===== src/rtl/mvm_pkg.sv =====
`default_nettype none
// ---------------------------------------------------------------------------
// mvm_pkg : shared state encoding and default sizes for the MVM sequencer
// Rev 1.0 : initial release
// ---------------------------------------------------------------------------
package mvm_pkg;

    localparam int c_DEF_ROWS   = 8;
    localparam int c_DEF_COLS   = 8;
    localparam int c_DEF_DATA_W = 8;
    localparam int c_VEC_FIFO   = c_DEF_ROWS;

    typedef enum logic [2:0] {
        IDLE    = 3'd0,
        REQ     = 3'd1,
        WAIT    = 3'd2,
        UNPACK  = 3'd3,
        CLR     = 3'd4,
        COMPUTE = 3'd5,
        DRAIN   = 3'd6,
        DONE    = 3'd7
    } state_t;

endpackage
`default_nettype wire


===== src/rtl/mvm_sequencer_if.sv =====
`default_nettype none
// ---------------------------------------------------------------------------
// mvm_sequencer_if : memory read port plus FIFO/MAC control bundle
// Rev 1.0 : initial release
// ---------------------------------------------------------------------------
interface mvm_sequencer_if
    import mvm_pkg::*;
#(
    parameter int ROWS   = c_DEF_ROWS,
    parameter int DATA_W = c_DEF_DATA_W,
    parameter int MEM_W  = 64,
    parameter int ADDR_W = 32
);
    logic [ADDR_W-1:0] mem_address;
    logic              mem_read;
    logic [MEM_W-1:0]  mem_readdata;
    logic              mem_readdatavalid;
    logic              mem_waitrequest;
    logic [ROWS:0]     fifo_wr_en;
    logic [DATA_W-1:0] fifo_wr_data;
    logic              fifo_rd_en;
    logic              mac_clr;
    logic              mac_en;

    modport master (
        output mem_address, mem_read, fifo_wr_en, fifo_wr_data,
               fifo_rd_en, mac_clr, mac_en,
        input  mem_readdata, mem_readdatavalid, mem_waitrequest
    );

    modport slave (
        input  mem_address, mem_read, fifo_wr_en, fifo_wr_data,
               fifo_rd_en, mac_clr, mac_en,
        output mem_readdata, mem_readdatavalid, mem_waitrequest
    );
endinterface
`default_nettype wire


===== src/rtl/word_unpacker.sv =====
`default_nettype none
// ---------------------------------------------------------------------------
// word_unpacker : latches one memory word and walks its bytes LSB first
// Rev 1.0 : initial release
// ---------------------------------------------------------------------------
module word_unpacker
    import mvm_pkg::*;
#(
    parameter int COLS   = c_DEF_COLS,
    parameter int DATA_W = c_DEF_DATA_W,
    parameter int MEM_W  = 64
) (
    input  wire logic              clk,
    input  wire logic              rst_n,
    input  wire logic              load_i,
    input  wire logic [MEM_W-1:0]  word_i,
    input  wire logic              adv_i,
    input  wire logic              clr_i,
    output logic [DATA_W-1:0]      byte_o,
    output logic                   last_o
);
    localparam int c_IDX_W = $clog2(COLS);

    logic [MEM_W-1:0]   word_q;
    logic [c_IDX_W-1:0] idx_q;

    always_ff @(posedge clk) begin
        if (!rst_n) begin
            word_q <= '0;
            idx_q  <= '0;
        end else if (load_i) begin
            word_q <= word_i;
            idx_q  <= '0;
        end else if (clr_i) begin
            idx_q  <= '0;
        end else if (adv_i) begin
            idx_q  <= last_o ? '0 : idx_q + 1'b1;
        end
    end

    assign last_o = (idx_q == c_IDX_W'(COLS - 1));
    assign byte_o = word_q[idx_q*DATA_W +: DATA_W];

endmodule
`default_nettype wire


===== src/rtl/mvm_sequencer.sv =====
`default_nettype none
// ---------------------------------------------------------------------------
// mvm_sequencer : fetches matrix/vector rows into FIFOs, then runs the MACs
// Rev 1.0 : initial release
// ---------------------------------------------------------------------------
module mvm_sequencer
    import mvm_pkg::*;
#(
    parameter int          ROWS      = c_DEF_ROWS,
    parameter int          COLS      = c_DEF_COLS,
    parameter int          DATA_W    = c_DEF_DATA_W,
    parameter int          MEM_W     = 64,
    parameter int          ADDR_W    = 32,
    parameter int unsigned BASE_ADDR = 0
) (
    input  wire logic       clk,
    input  wire logic       rst_n,
    input  wire logic       start,
    output logic            busy,
    output logic            done,
    mvm_sequencer_if.master bus
);
    localparam int c_ROW_W = $clog2(ROWS + 1);

    state_t             state_q, state_d;
    logic [c_ROW_W-1:0] row_q, row_d;
    logic               mac_en_q;

    logic              mem_read;
    logic [ROWS:0]     wr_en;
    logic              rd_en;
    logic              clr;
    logic              load;
    logic              adv;
    logic              clr_idx;
    logic              last;
    logic [DATA_W-1:0] cur_byte;

    word_unpacker #(
        .COLS   (COLS),
        .DATA_W (DATA_W),
        .MEM_W  (MEM_W)
    ) u_unpacker (
        .clk    (clk),
        .rst_n  (rst_n),
        .load_i (load),
        .word_i (bus.mem_readdata),
        .adv_i  (adv),
        .clr_i  (clr_idx),
        .byte_o (cur_byte),
        .last_o (last)
    );

    always_ff @(posedge clk) begin
        if (!rst_n) begin
            state_q  <= IDLE;
            row_q    <= '0;
            mac_en_q <= 1'b0;
        end else begin
            state_q  <= state_d;
            row_q    <= row_d;
            mac_en_q <= rd_en;
        end
    end

    always_comb begin
        state_d  = state_q;
        row_d    = row_q;
        mem_read = 1'b0;
        wr_en    = '0;
        rd_en    = 1'b0;
        clr      = 1'b0;
        load     = 1'b0;
        adv      = 1'b0;
        clr_idx  = 1'b0;
        done     = 1'b0;
        unique case (state_q)
            IDLE: begin
                if (start) begin
                    state_d = REQ;
                    row_d   = '0;
                end
            end
            REQ: begin
                mem_read = 1'b1;
                if (!bus.mem_waitrequest) state_d = WAIT;
            end
            WAIT: begin
                if (bus.mem_readdatavalid) begin
                    load    = 1'b1;
                    state_d = UNPACK;
                end
            end
            UNPACK: begin
                // Row ROWS is the vector row, landing in the last FIFO.
                wr_en = (ROWS + 1)'(1) << row_q;
                adv   = 1'b1;
                if (last) begin
                    if (row_q == c_ROW_W'(ROWS)) begin
                        state_d = CLR;
                    end else begin
                        row_d   = row_q + 1'b1;
                        state_d = REQ;
                    end
                end
            end
            CLR: begin
                clr     = 1'b1;
                clr_idx = 1'b1;
                state_d = COMPUTE;
            end
            COMPUTE: begin
                rd_en = 1'b1;
                adv   = 1'b1;
                if (last) state_d = DRAIN;
            end
            DRAIN: state_d = DONE;
            DONE: begin
                done    = 1'b1;
                state_d = IDLE;
            end
            default: state_d = IDLE;
        endcase
    end

    assign busy             = (state_q != IDLE);
    assign bus.mem_read     = mem_read;
    assign bus.mem_address  = ADDR_W'(BASE_ADDR) + ADDR_W'(row_q);
    assign bus.fifo_wr_en   = wr_en;
    assign bus.fifo_wr_data = (state_q == UNPACK) ? cur_byte : '0;
    assign bus.fifo_rd_en   = rd_en;
    assign bus.mac_clr      = clr;
    assign bus.mac_en       = mac_en_q;

endmodule
`default_nettype wire


===== src/flat_wrapper.sv =====
// flat-port wrapper written by rule: the top's interface ports become plain ports
module mvm_sequencer_flat import mvm_pkg::*;
#(
    parameter int          ROWS      = c_DEF_ROWS,
    parameter int          COLS      = c_DEF_COLS,
    parameter int          DATA_W    = c_DEF_DATA_W,
    parameter int          MEM_W     = 64,
    parameter int          ADDR_W    = 32,
    parameter int unsigned BASE_ADDR = 0
)
  (clk, rst_n, start, busy, done, bus_mem_address, bus_mem_read, bus_fifo_wr_en, bus_fifo_wr_data, bus_fifo_rd_en, bus_mac_clr, bus_mac_en, bus_mem_readdata, bus_mem_readdatavalid, bus_mem_waitrequest);
  mvm_sequencer_if #(.ROWS(ROWS), .DATA_W(DATA_W), .MEM_W(MEM_W), .ADDR_W(ADDR_W)) bus_i ();
  input  wire logic clk;
  input  wire logic rst_n;
  input  wire logic start;
  output logic busy;
  output logic done;
  output wire logic [$bits(bus_i.mem_address)-1:0] bus_mem_address;
  output wire logic [$bits(bus_i.mem_read)-1:0] bus_mem_read;
  output wire logic [$bits(bus_i.fifo_wr_en)-1:0] bus_fifo_wr_en;
  output wire logic [$bits(bus_i.fifo_wr_data)-1:0] bus_fifo_wr_data;
  output wire logic [$bits(bus_i.fifo_rd_en)-1:0] bus_fifo_rd_en;
  output wire logic [$bits(bus_i.mac_clr)-1:0] bus_mac_clr;
  output wire logic [$bits(bus_i.mac_en)-1:0] bus_mac_en;
  input wire logic [$bits(bus_i.mem_readdata)-1:0] bus_mem_readdata;
  input wire logic [$bits(bus_i.mem_readdatavalid)-1:0] bus_mem_readdatavalid;
  input wire logic [$bits(bus_i.mem_waitrequest)-1:0] bus_mem_waitrequest;
  assign bus_mem_address = bus_i.mem_address;
  assign bus_mem_read = bus_i.mem_read;
  assign bus_fifo_wr_en = bus_i.fifo_wr_en;
  assign bus_fifo_wr_data = bus_i.fifo_wr_data;
  assign bus_fifo_rd_en = bus_i.fifo_rd_en;
  assign bus_mac_clr = bus_i.mac_clr;
  assign bus_mac_en = bus_i.mac_en;
  assign bus_i.mem_readdata = bus_mem_readdata;
  assign bus_i.mem_readdatavalid = bus_mem_readdatavalid;
  assign bus_i.mem_waitrequest = bus_mem_waitrequest;
  mvm_sequencer #(.ROWS(ROWS), .COLS(COLS), .DATA_W(DATA_W), .MEM_W(MEM_W), .ADDR_W(ADDR_W), .BASE_ADDR(BASE_ADDR)) u_core (.clk(clk), .rst_n(rst_n), .start(start), .busy(busy), .done(done), .bus(bus_i));
endmodule

===== config.mk =====
export PLATFORM = ihp-sg13g2
export DESIGN_NAME = mvm_sequencer_flat
export DESIGN_NICKNAME = d
export VERILOG_FILES = /design/src/rtl/mvm_pkg.sv /design/src/rtl/mvm_sequencer_if.sv /design/src/rtl/word_unpacker.sv /design/src/rtl/mvm_sequencer.sv /design/src/flat_wrapper.sv
export SDC_FILE = /design/constraint.sdc
export NUM_CORES = 1
export LEC_CHECK = 0
export BUFFER_PORTS_ARGS = -buffer_cell sg13g2_buf_2
export CAP_MARGIN = 20
export CORE_ASPECT_RATIO = 0.9
export CORE_MARGIN = 20
export CORE_UTILIZATION = 54
export DETAILED_ROUTE_END_ITERATION = 8
export PLACE_DENSITY = 0.81
export SLEW_MARGIN = 20
export SYNTH_ARGS = -nofsm -noshare
export SYNTH_HDL_FRONTEND = slang
export SYNTH_SLANG_ARGS = --single-unit

===== constraint.sdc =====
create_clock -name clk -period 1.06 [get_ports clk]
set_input_delay 0.106 -clock clk [delete_from_list [all_inputs] [get_ports clk]]
set_output_delay 0.106 -clock clk [all_outputs]
set_load 0.02 [all_outputs]

== Word level (Yosys, flattened, before mapping) ==
Index checks and enable logic that the tools add are counted.

* Add/subtract/negate cells: 2
* Equality and inequality tests: 15
* Shifts and indexed selects: 2
* Mux-type cells: 21
* Bitwise gates (word level): 1
* Reduce and logical (&&, ||, !) cells: 7

{| class="wikitable"
|+ Operator list
! operator !! count
|-
| 64-bit by 7-bit indexed part select with 8-bit output || 1
|-
| 3-bit case mux with 8 select lines || 1
|-
| 3-bit two-way mux || 7
|-
| 3-bit equality test (second input constant) || 5
|-
| 4-bit two-way mux || 3
|-
| 2-bit != test (second input constant) || 6
|-
| 9-bit two-way mux || 1
|-
| 1-bit by 4-bit left shift with 9-bit output (first input constant) || 1
|-
| 8-bit two-way mux || 1
|-
| 4-bit case mux with 2 select lines || 1
|-
| 1-bit two-way mux || 7
|-
| 3-bit by 2-bit equality test with 1-bit output (second input constant) || 2
|-
| 5-bit AND reduction || 1
|-
| 4-bit by 1-bit adder with 4-bit output (second input constant) || 1
|-
| 4-bit equality test (second input constant) || 1
|-
| 4-bit AND reduction || 1
|-
| 3-bit by 1-bit adder with 3-bit output (second input constant) || 1
|-
| 3-bit by 1-bit equality test with 1-bit output (second input constant) || 1
|-
| 3-bit logical NOT || 1
|-
| 3-bit nonzero test || 1
|-
| 3-bit OR reduction || 1
|-
| 2-bit nonzero test || 1
|-
| 2-bit OR reduction || 1
|-
| 1-bit NOT || 1
|}

* Register bits after elaboration: 75
* Bits of input ports: 69
* Output and inout bits: 55
* Word-level logic and storage cells: 53

== Depth between registers and ports, before layout ==
Gate-level depths: netlist (run 1).

* Word-level depth: 4
* Mapped depth: 6
* Mapped depth without buffers: 4

== Cells and area by module ==
From an unflattened synthesis (run 1), not the netlist that was laid out.

* Cells, all modules: 445
* Area, all modules: 7480.7 sq um

{| class="wikitable"
|+ Modules (own cells, without submodules)
! module !! instances !! cells an instance !! area each (sq um)
|-
| word_unpacker || 1 || 321 || 6089.1
|-
| mvm_sequencer || 1 || 124 || 1391.6
|}

== Worst setup path before layout (run 1) ==
Ideal clock, no wire load.

* Kind: reg2out
* From: reg u_core.state_q[2]
* To: out bus_fifo_wr_en[4]
* Arrival time: 0.881 ns
* Data required time: 0.954 ns
* Path slack: 0.073 ns
* Cell stages (with the launch flop): 7
* Path buffers: 3
* Cell sequence: dfrbpq_1 buf_8 nand3b_1 buf_4 or2_1 buf_2 nor3_1

* Word-level cells in the longest chain between the ends: 2

{| class="wikitable"
|+ Ends and longest elaborated chain
! item !! RTL line !! text
|-
| start: declaration || mvm_sequencer.sv:25 || <nowiki>state_t state_q, state_d;</nowiki>
|-
| start signal: assignment || mvm_sequencer.sv:60 || <nowiki>state_q <= state_d;</nowiki>
|-
| 3-bit by 2-bit equality test with 1-bit output || mvm_sequencer.sv:77 || <nowiki>unique case (state_q)</nowiki>
|-
| 9-bit two-way mux || mvm_sequencer.sv:77 ||
|-
| end: declaration || flat_wrapper.sv:20 || <nowiki>output wire logic [$bits(bus_i.fifo_wr_en)-1:0] bus_fifo_wr_en;</nowiki>
|}

Every way passes these cells.

== Final worst setup path (run 1) ==
* From: reg u_core.state_q[1]
* To: out bus_fifo_wr_en[1]

The elaborated chain is that of the path after synthesis.

==> results of run 1 <==
[final timing paths]
path,startpoint,cells past startpoint,slack [ps],endpoint
hold / removal,bus_mem_readdata[48],3,40,u_core.u_unpacker.word_q[48]
setup / recovery,u_core.state_q[1],7,-270,bus_fifo_wr_en[1]
setup reg to reg,u_core.state_q[1],8,-90,u_core.u_unpacker.word_q[5]
hold reg to reg,u_core.row_q[2],1,330,u_core.row_q[2]
[worst min-delay path, delay by kind of cell]
kind	cells	cell delay (ps)
multiplexers	1	110
buffers and inverters	1	60
AND/OR/NAND/NOR	1	70
[layer usage]
layer | track usage | vias to the layer above | wire length [microns]
Metal1 | - | 1769 | -
Metal2 | 0.231 | 1552 | 9310
Metal3 | 0.135 | 153 | 7390
Metal4 | 0.00142 | 2 | 927
Metal5 | 0 | - | 12
[layout by cell type, fill, tap and decap left out, drive strengths merged, types with 13 or more instances in the layout]
master,synthesis,layout
a21oi,16,16
and2,65,65
buf,58,193
dfrbpq,75,75
inv,10,15
mux2,65,65
mux4,16,16
nand2,16,16
nand2b,13,13
nor2,16,16
tiehi,1,75
tielo,1,28
[kinds of logic (layout without fill, tap and decap cells)]
group                     count (synthesis)  after routing  synth area share
and+or+nand+nor                         136            136             0.156
DFF                                      75             75             0.465
AOI/OAI and AO/OA                        29             29            0.0368
buffers and inverters                    68            209             0.110
other                                     2            103           0.00184
xor gates and xnor gates                  2              2           0.00368
muxes                                    81             81             0.227
[registers in the layout, indices dropped and copies added (netlist names)]
name                      cells
u_core.bus.mac_en             1
u_core.row_q                  4
u_core.state_q                3
u_core.u_unpacker.idx_q       3
u_core.u_unpacker.word_q     64
[stage by stage]
step | util | power [mW]
final | 0.777 | 6.65
after global routing | 0.777 | 6.84
after CTS | 0.741 | 6.57
after detailed placement | 0.659 | 4.56
after global placement | 0.658 | 4.54
after floorplan | - | 4.45
[final cells by class]
| type | count | area share |
|---|---|---|
| Timing Repair Buffer | 177 | 0.227 |
| Clock inverter | 5 | 0.00251 |
| Inverter | 10 | 0.00536 |
| Multi-Input combinational cell | 248 | 0.320 |
| Tie cell | 103 | 0.0690 |
| Sequential cell | 75 | 0.340 |
| Clock buffer | 17 | 0.0362 |
[power by group]
part	internal [mW]	switching (mW)	total, mW
registers	3.94	0.0351	3.97
clock network	1.15	0.760	1.91
logic	0.447	0.315	0.762
total	5.54	1.11	6.65
[repair_timing]
action	CTS	global route
endpoints found under the hold margin	2	0
gates resized for setup	67	50
setup buffers	26	28
pin swaps	23	18
hold buffers	1	0
setup endpoints to repair	34	88
==> key figures, run 1 <==
Clocking
  – Clk buf depth: 2
  – Worst-skew pair later-pin latency: 330 ps
  – CTS Buf Count: 17
  – Root Buffer: buf_4
  – CTS sink cnt: 75
  – CTS tree: built
  – Htree depth: 4
  – Clk slew on worst S/H paths: 40 ps

Final layout
  – Layout fillers: 529
  – Sequential cell area: 0.00369 sq mm
  – # nets final: 701
  – Area grow syn2layout: 37.2%
  – Final non-filler cell total: 635
  – Diodes inserted: 0
  – Share of layout cells above drive strength 1: 0.321
  – Footprint of the multi-input gates: around 0.0035 sq mm
  – Post-route cell area: 0.0108 sq mm

Synth
  – Synth top area cells: dfrbpq_1 (47%), mux2_1 (15%), mux4_1 (7.7%)
  – Mean Syn Cell Area: 20.1 sq um
  – Commonest cells in the netlist: dfrbpq_1 (75), and2_1 (65), mux2_1 (65), buf_1 (36), mux4_1 (16)
  – Post-synth top area share: 0.465
  – YS warnings: 1
  – Top-count cell post-synth: dfrbpq_1
  – Fraction of the yosys area taken by sequential cells: 0.465
  – Post-synthesis register bit count: 75
  – Most common flop cell mapped by yosys: dfrbpq_1
  – Cell variety after synth: 31
  – Largest area contributor in the netlist: dfrbpq_1
  – Post-synthesis cell count: just under 400
  – Post-Syn Area: between 0.007 and 0.008 sq mm

Setup path
  – Family with the most delay on the worst path: simple AND/OR/NAND/NOR gates
  – WP data arrival: 1220 ps
  – Crit path cell chain: buf_8, nand2_2, nor2_2, nand3_1, buf_2, nor2_2, buf_8
  – Worst-path maximum fanout: 3
  – CP max stage cell: dfrbpq_2
  – Kind of end point of the critical path: output port
  – Critical path type: register to output port
  – WP buf/inv: 3
  – Delay of the slowest critical-path stage: 220 ps
  – CP Launch Type: register
  – CP required: about 950 ps

STA
  – Worst clock skew: between 3 and 4 ps
  – Final Hold Fails: 0
  – Hold WS: 38.5 ps
  – Post-layout min period: 1330 ps
  – Rel. slew slack: 0.914
  – Max-fanout violation count: 1
  – Final Setup Violations: 87
  – Setup Total Neg Slack: -6960 ps
  – Worst setup margin: -266 ps
  – Final period utilization: 1.25
  – Worst Tran Pin Value: 216 ps
  – Slew Viols, Final: 0
  – RSZ-0062 raised after global routing: yes
  – Max Freq: 754 MHz

Route
  – Average wire per standard cell: 27.8 microns
  – Total Wirelength: about 18 mm
  – Detailed Route Iter0 Violations: 236
  – DR vias/cell: between 5 and 6
  – Total number of vias: 3476
  – Final ANT Viol Nets: 0
  – DRT Pass-1 Iters: 4
  – DRC: 0

Placement
  – Dpl cells: 576
  – IO buf count: 95
  – Pre-CTS setup slack: -1.81 ps
  – GPL Wtd Cong: between 0.5 and 0.6
  – DP HPWL: 12.4 mm
  – Placed Area: approximately 0.0092 sq mm

Min path
  – Worst hold path class: primary input to register

Floorplanning
  – Die height: 155 microns
  – Starting Density: 0.566
  – I/O pins: 124
  – Chip Width: between 150 and 200 microns
  – Die area: 0.0259 sq mm
  – Tap cells: 0
  – Rows: 29
  – Core Box Area: 0.0139 sq mm

Global routing
  – GR Overflow Total: 0
  – GRT Overall Usage: 0.0889
  – Initial antenna violation count: 0
  – First-pass GRT wire length: roughly 25 mm
  – Number of global-route vias before repair: 3492
  – Pin count of the biggest net entering global routing: 17

Pwr
  – Pwr dens: 614 mW/mm^2
  – Peak VDD IR: ~8000 uV
  – LEAKAGE: 299 nW

Flow run
  – Max_cap viols: 0

Outcome
  – Failing checks: fanout limit, setup timing
  – Outcome: complete, but fails checks
Note: power is estimated with default switching activity, not from simulation.
==> inputs of run 2 (changes only) <==
--- a/config.mk
+++ b/config.mk
@@ -11,5 +11,5 @@
 export CORE_MARGIN = 20
-export CORE_UTILIZATION = 54
+export CORE_UTILIZATION = 59
 export DETAILED_ROUTE_END_ITERATION = 8
-export PLACE_DENSITY = 0.81
+export PLACE_DENSITY = 0.87
 export SLEW_MARGIN = 20
==> constraint.sdc (replaced) <==
create_clock -name clk -period 1.6 [get_ports clk]
set_input_delay 0.32 -clock clk [delete_from_list [all_inputs] [get_ports clk]]
set_output_delay 0.32 -clock clk [all_outputs]
set_load 0.02 [all_outputs]
==> key figures, run 2 (synthesis gave the netlist of run 1 again) <==
Global routing
  – GR Overflow Total: 0 (unchanged)
  – GRT Overall Usage: 0.0839 (was 0.0889)
  – Number of global-route vias before repair: 3307 (was 3492)
  – First-pass GRT wire length: 22.4 mm (was 25.4 mm)
  – Initial antenna violation count: 0 (unchanged)
  – Pin count of the biggest net entering global routing: 17 (unchanged)

STA
  – Worst Tran Pin Value: 265 ps (was 216 ps)
  – Final Hold Fails: 0 (unchanged)
  – Final Setup Violations: 0 (was 87)
  – Setup Total Neg Slack: 0 ps (was -6960 ps)
  – Worst clock skew: 9.33 ps (was 3.45 ps)
  – Max-fanout violation count: 1 (unchanged)
  – Rel. slew slack: 0.894 (was 0.914)
  – Max Freq: approximately 650 MHz
  – Final period utilization: 0.961
  – Post-layout min period: 1540 ps
  – Hold WS: 220 ps (was 38.5 ps)
  – RSZ-0062 raised after global routing: yes (unchanged)
  – Slew Viols, Final: 0 (unchanged)

Floorplanning
  – I/O pins: 124 (unchanged)
  – Core Box Area: 0.0129 sq mm (was 0.0139 sq mm)
  – Rows: 28 (was 29)
  – Tap cells: 0 (unchanged)
  – Die area: 0.0242 sq mm (was 0.0259 sq mm)
  – Die height: 150 microns (was 155 microns)
  – Chip Width: 162 microns (was 167 microns)
  – Starting Density: 0.614 (was 0.566)

Route
  – DRC: 0 (unchanged)
  – DRT Pass-1 Iters: 4 (unchanged)
  – DR vias/cell: 5.10 (was 5.47)
  – Detailed Route Iter0 Violations: 137 (was 236)
  – Total Wirelength: 15.2 mm (was 17.6 mm)
  – Total number of vias: 3102 (was 3476)
  – Average wire per standard cell: 24.9 microns (was 27.8 microns)
  – Final ANT Viol Nets: 0 (unchanged)

Pwr
  – Pwr dens: 442 mW/mm^2 (was 614 mW/mm^2)
  – LEAKAGE: 260 nW (was 299 nW)
  – Peak VDD IR: 9210 uV (was 8140 uV)

Placement
  – DP HPWL: 12.1 mm (was 12.4 mm)
  – GPL Wtd Cong: 0.539 (was 0.560)
  – Dpl cells: 571 (was 576)
  – IO buf count: 95 (unchanged)

Outcome
  – Outcome: complete, but fails checks (unchanged)
  – Failing checks: fanout limit (was fanout limit, setup timing)

Flow run
  – Max_cap viols: 0 (unchanged)

Setup path
  – CP Launch Type: register (unchanged)
  – Kind of end point of the critical path: output port (unchanged)
  – FF-to-FF Start: u_core.state_q[1] (unchanged)
  – Critical path type: register to output port (unchanged)
  – WP data arrival: 1220 ps (about the same)
  – R2R depth: 7 (was 8)
  – Worst-path maximum fanout: 7 (was 3)
  – CP required: 1280 ps (was 950 ps)
  – Worst R2R End: u_core.u_unpacker.word_q[30] (was u_core.u_unpacker.word_q[5])
  – FF-to-FF setup slack: 300 ps (was -90 ps)

Final layout
  – Final non-filler cell total: 608 (was 635)
  – Fin util: 0.751 (was 0.777)
  – Diodes inserted: 0 (unchanged)
  – Area grow syn2layout: 22.3% (was 37.2%)
  – # nets final: 674 (was 701)
  – Commonest non-fill, non-tap cell in the layout: buf_2 (unchanged)
  – Biggest regs: u_core.u_unpacker.word_q: 64 flops, u_core.row_q: 4 flops (unchanged)
  – Top reg by flops: u_core.u_unpacker.word_q (unchanged)
  – Commonest cells after routing, fill and taps aside: buf_2 (103), tiehi (75), dfrbpq_1 (70) (was buf_2 (98), tiehi (75), dfrbpq_1 (68))
  – Max FFs per register: 64 (unchanged)
  – Share of layout cells above drive strength 1: 0.238 (was 0.321)

Clocking
  – Worst-skew pair later-pin latency: 340 ps (was 330 ps)
  – Root Buffer: buf_4 (unchanged)
  – Htree depth: 4 (unchanged)
  – CTS tree: built (unchanged)
  – CTS sink cnt: 75 (unchanged)
  – Clk buf depth: 2 (unchanged)
  – CTS Buf Count: 17 (unchanged)
  – Clk slew on worst S/H paths: 30 ps (was 40 ps)

Min path
  – Worst hold path class: primary input to register (unchanged)
  – Worst hold start: rst_n (was bus_mem_readdata[48])
  – Hold Path Depth: 3 (unchanged)
  – Hold endpoint: u_core.state_q[0] (was u_core.u_unpacker.word_q[48])
==> run 2: where the power goes <==
group | total (mW) | switching (mW) | internal (mW)
Sequential | 2.63 | 0.0238 | 2.61
Combinational | 0.372 | 0.174 | 0.197
Clock | 1.27 | 0.505 | 0.763
==> run 2: timing repair <==
item | in CTS | in global routing
endpoints found under the setup margin | 12 | 14
gates resized for setup | 9 | 17
setup buffers | 3 | 12
endpoints found under the hold margin | 0 | 0
pin swaps | 2 | 3
gates cloned | 0 | 0
hold buffers | 0 | 0
==> run 2: worst max-delay path by stage <==
| stage | from | end | slack, ps | cells past startpoint |
|---|---|---|---|---|
| after floorplan | u_core.state_q[2] | bus_fifo_wr_en[4] | 400 | 6 |
| after global placement | bus_mem_readdatavalid | u_core.u_unpacker.word_q[3] | 260 | 7 |
| after detailed placement | u_core.state_q[1] | bus_fifo_wr_en[1] | 190 | 6 |
| after CTS | u_core.state_q[2] | bus_fifo_wr_data[3] | 1 | 4 |
| after global routing | u_core.state_q[1] | bus_fifo_wr_en[2] | -40 | 7 |
| final | u_core.state_q[0] | bus_fifo_wr_en[2] | 60 | 7 |
==> run 2: layer usage <==
layer | global-route usage | vias up | routed length [microns]
Metal4 | 0.00135 | 2 | 433
Metal3 | 0.130 | 68 | 6580
Metal2 | 0.216 | 1318 | 8140
Metal1 | - | 1714 | -
Metal5 | 0 | - | 2
==> run 2: cell type report <==
cell class                      instances  area [sq um]
Inverter                               10          54.4
Sequential cell                        75          3680
Clock inverter                          5          27.2
Fill cell                             557          3200
Tie cell                              103           748
Multi-Input combinational cell        248          3360
Clock buffer                           17           392
Timing Repair Buffer                  150          1400
==> run 2: critical path, cell delays in order, from the launching register on <==
cell	delay [ps]
dfrbpq_2	210
buf_8	90
nand2_2	80
nor2_2	80
nand3_1	110
buf_2	110
nor2_1	70
buf_2	120
==> run 2: through the flow <==
stage | setup slack (ps) | area (sq um) | total power, mW
after floorplan | 399 | 8630 | 2.95
after global placement | 260 | 9000 | 2.99
after detailed placement | 194 | 9000 | 3.00
after CTS | 1.43 | 9480 | 4.27
after global routing | -44.5 | 9660 | 4.39
final | 62.5 | 9660 | 4.27
==> inputs of run 3 (changes only) <==
- BUFFER_PORTS_ARGS: -buffer_cell sg13g2_buf_2 -> -buffer_cell sg13g2_buf_4
==> key figures, run 3 (synthesis gave the netlist of run 1 again) <==
Placement
  – GPL Wtd Cong: 0.538 (was 0.539)
  – Dpl cells: 573 (was 571)
  – IO buf count: 95 (unchanged)
  – DP HPWL: 12.8 mm (was 12.1 mm)
  – Pre-CTS setup slack: 194 ps (about the same)

Setup path
  – Worst-path maximum fanout: 5 (was 7)
  – R2R depth: 7 (unchanged)
  – Critical path type: register to output port (unchanged)
  – Kind of end point of the critical path: output port (unchanged)
  – FF-to-FF Start: u_core.state_q[1] (unchanged)
  – FF-to-FF setup slack: 210 ps (was 300 ps)
  – Most frequent CP cell: buf_1 (was buf_2)
  – Critical Path End: bus_fifo_wr_en[8] (was bus_fifo_wr_en[2])
  – Delay of the slowest critical-path stage: 200 ps (was 210 ps)
  – CP Launch Type: register (unchanged)
  – CP Launch Point: u_core.state_q[0] (unchanged)
  – CP required: 1280 ps (about the same)
  – CP max stage cell: dfrbpq_2 (unchanged)
  – Worst R2R End: u_core.u_unpacker.word_q[21] (was u_core.u_unpacker.word_q[30])
  – Crit path cell chain: buf_1, nand3b_1, buf_2, buf_1, nor2_1, buf_4 (was buf_8, nand2_2, nor2_2, nand3_1, buf_2, nor2_1, buf_2)
  – WP data arrival: 1260 ps (was 1220 ps)

Floorplanning
  – Starting Density: 0.614 (unchanged)
  – Chip Width: 162 microns (unchanged)
  – Die area: 0.0242 sq mm (unchanged)
  – Rows: 28 (unchanged)
  – Die height: 150 microns (unchanged)
  – Tap cells: 0 (unchanged)
  – Core Box Area: 0.0129 sq mm (unchanged)
  – I/O pins: 124 (unchanged)

STA
  – Final period utilization: 0.985 (was 0.961)
  – Setup Total Neg Slack: 0 ps (unchanged)
  – Slew Viols, Final: 0 (unchanged)
  – Post-layout min period: 1580 ps (was 1540 ps)
  – Worst setup margin: 23.6 ps (was 62.5 ps)
  – Hold WS: 192 ps (was 220 ps)
  – Worst clock skew: 5.20 ps (was 9.33 ps)
  – Max-fanout violation count: 1 (unchanged)
  – Rel. slew slack: 0.895 (was 0.894)
  – Final Setup Violations: 0 (unchanged)
  – Final Hold Fails: 0 (unchanged)
  – Worst Tran Pin Value: 264 ps (was 265 ps)
  – Max Freq: 634 MHz (was 650 MHz)
  – RSZ-0062 raised after global routing: yes (unchanged)

Route
  – Detailed Route Iter0 Violations: 207 (was 137)
  – DR WL Metal3: 6.54 mm (was 6.58 mm)
  – Total number of vias: 3176 (was 3102)
  – Final ANT Viol Nets: 0 (unchanged)
  – DRC: 0 (unchanged)
  – DRT Pass-1 Iters: 4 (unchanged)
  – Average wire per standard cell: 26.2 microns (was 24.9 microns)
  – DR vias/cell: 5.23 (was 5.10)
  – Total Wirelength: 15.9 mm (was 15.2 mm)
  – WL Metal4: 684 microns (was 433 microns)
  – WL Metal2: 8.71 mm (was 8.14 mm)

Clocking
  – Clk buf depth: 2 (unchanged)
  – Root Buffer: buf_4 (unchanged)
  – CTS Buf Count: 17 (unchanged)
  – Worst-skew pair later-pin latency: 330 ps (was 340 ps)
  – Number of hold buffers added after CTS: 0 (unchanged)
  – CTS tree: built (unchanged)
  – Htree depth: 4 (unchanged)
  – CTS sink cnt: 75 (unchanged)
  – Clk slew on worst S/H paths: 30 ps (about the same)

Pwr
  – LEAKAGE: 243 nW (was 260 nW)
  – Peak VDD IR: 5980 uV (was 9210 uV)
  – Pwr dens: 424 mW/mm^2 (was 442 mW/mm^2)

Min path
  – Worst hold path class: primary input to register (unchanged)

Final layout
  – Share of layout cells above drive strength 1: 0.234 (was 0.238)
  – Top reg by flops: u_core.u_unpacker.word_q (unchanged)
  – Commonest non-fill, non-tap cell in the layout: buf_4 (was buf_2)
  – Area grow syn2layout: 28.2% (was 22.3%)
  – Fin util: 0.788 (was 0.751)
  – # nets final: 673 (was 674)
  – Biggest regs: u_core.u_unpacker.word_q: 64 flops, u_core.row_q: 4 flops (unchanged)
  – Final non-filler cell total: 607 (was 608)
  – Max FFs per register: 64 (unchanged)
  – Commonest cells after routing, fill and taps aside: buf_4 (99), tiehi (75), dfrbpq_1 (70) (was buf_2 (103), tiehi (75), dfrbpq_1 (70))
  – Diodes inserted: 0 (unchanged)

Global routing
  – Number of global-route vias before repair: 3312 (was 3307)
  – Pin count of the biggest net entering global routing: 17 (unchanged)
  – Initial antenna violation count: 0 (unchanged)
  – First-pass GRT wire length: 23.6 mm (was 22.4 mm)
  – GR Overflow Total: 0 (unchanged)
  – GRT Overall Usage: 0.0877 (was 0.0839)

Outcome
  – Outcome: complete, but fails checks (unchanged)
  – Failing checks: fanout limit (unchanged)

Flow run
  – Max_cap viols: 0 (unchanged)
==> run 3: layer usage <==
metal | vias to the layer above | global-route usage | part of all wire
Metal1 | 1713 | - | -
Metal2 | 1347 | 0.233 | 0.55
Metal3 | 116 | 0.131 | 0.41
Metal4 | 0 | 0.000962 | 0.043
Metal5 | - | 0 | 0
==> run 3: worst min-delay path by stage <==
| stage | start | to | slack (ps) | cells past startpoint |
|---|---|---|---|---|
| floorplan | u_core.row_q[2] | u_core.row_q[2] | 360 | 1 |
| global route | rst_n | u_core.row_q[3] | 190 | 3 |
| detailed placement | u_core.row_q[2] | u_core.row_q[2] | 320 | 1 |
| global placement | u_core.row_q[2] | u_core.row_q[2] | 320 | 1 |
| finish | rst_n | u_core.row_q[2] | 190 | 3 |
| CTS | rst_n | u_core.row_q[2] | 180 | 3 |
==> run 3: final cells by class <==
class	instances	area (sq um)
fillers	524	2730
tie cells	103	748
inverters	10	54.4
clock buffers	17	392
flip-flops and latches	75	3680
clock inverters	5	27.2
repair buffers	149	1850
multi-input cells	248	3370
==> run 3: worst max-delay path: cells and delay by family (launching register included) <==
| family | cells | cell delay, ps |
|---|---|---|
| buf+inv | 4 | 470 |
| simple gates | 2 | 260 |
| flops | 1 | 200 |
==> run 3: repair_timing <==
| item | CTS | global route |
|---|---|---|
| setup endpoints to repair | 13 | 15 |
| setup buffers | 1 | 11 |
| gates resized for setup | 5 | 16 |
| pin swaps | 2 | 5 |
==> run 3: through the flow <==
step,cell area [sq um],power [mW]
4_1_cts,9970,4.30
3_5_place_dp,9530,3.04
3_3_place_gp,9530,3.03
2_1_floorplan,8630,2.95
6_report,10100,4.30
5_1_grt,10100,4.43
==> run 3: where the power goes <==
part / internal [mW] / total [mW] / switching (mW)
clock: 0.761 / 1.25 / 0.490
sequential: 2.61 / 2.63 / 0.0244
combinational: 0.233 / 0.411 / 0.178
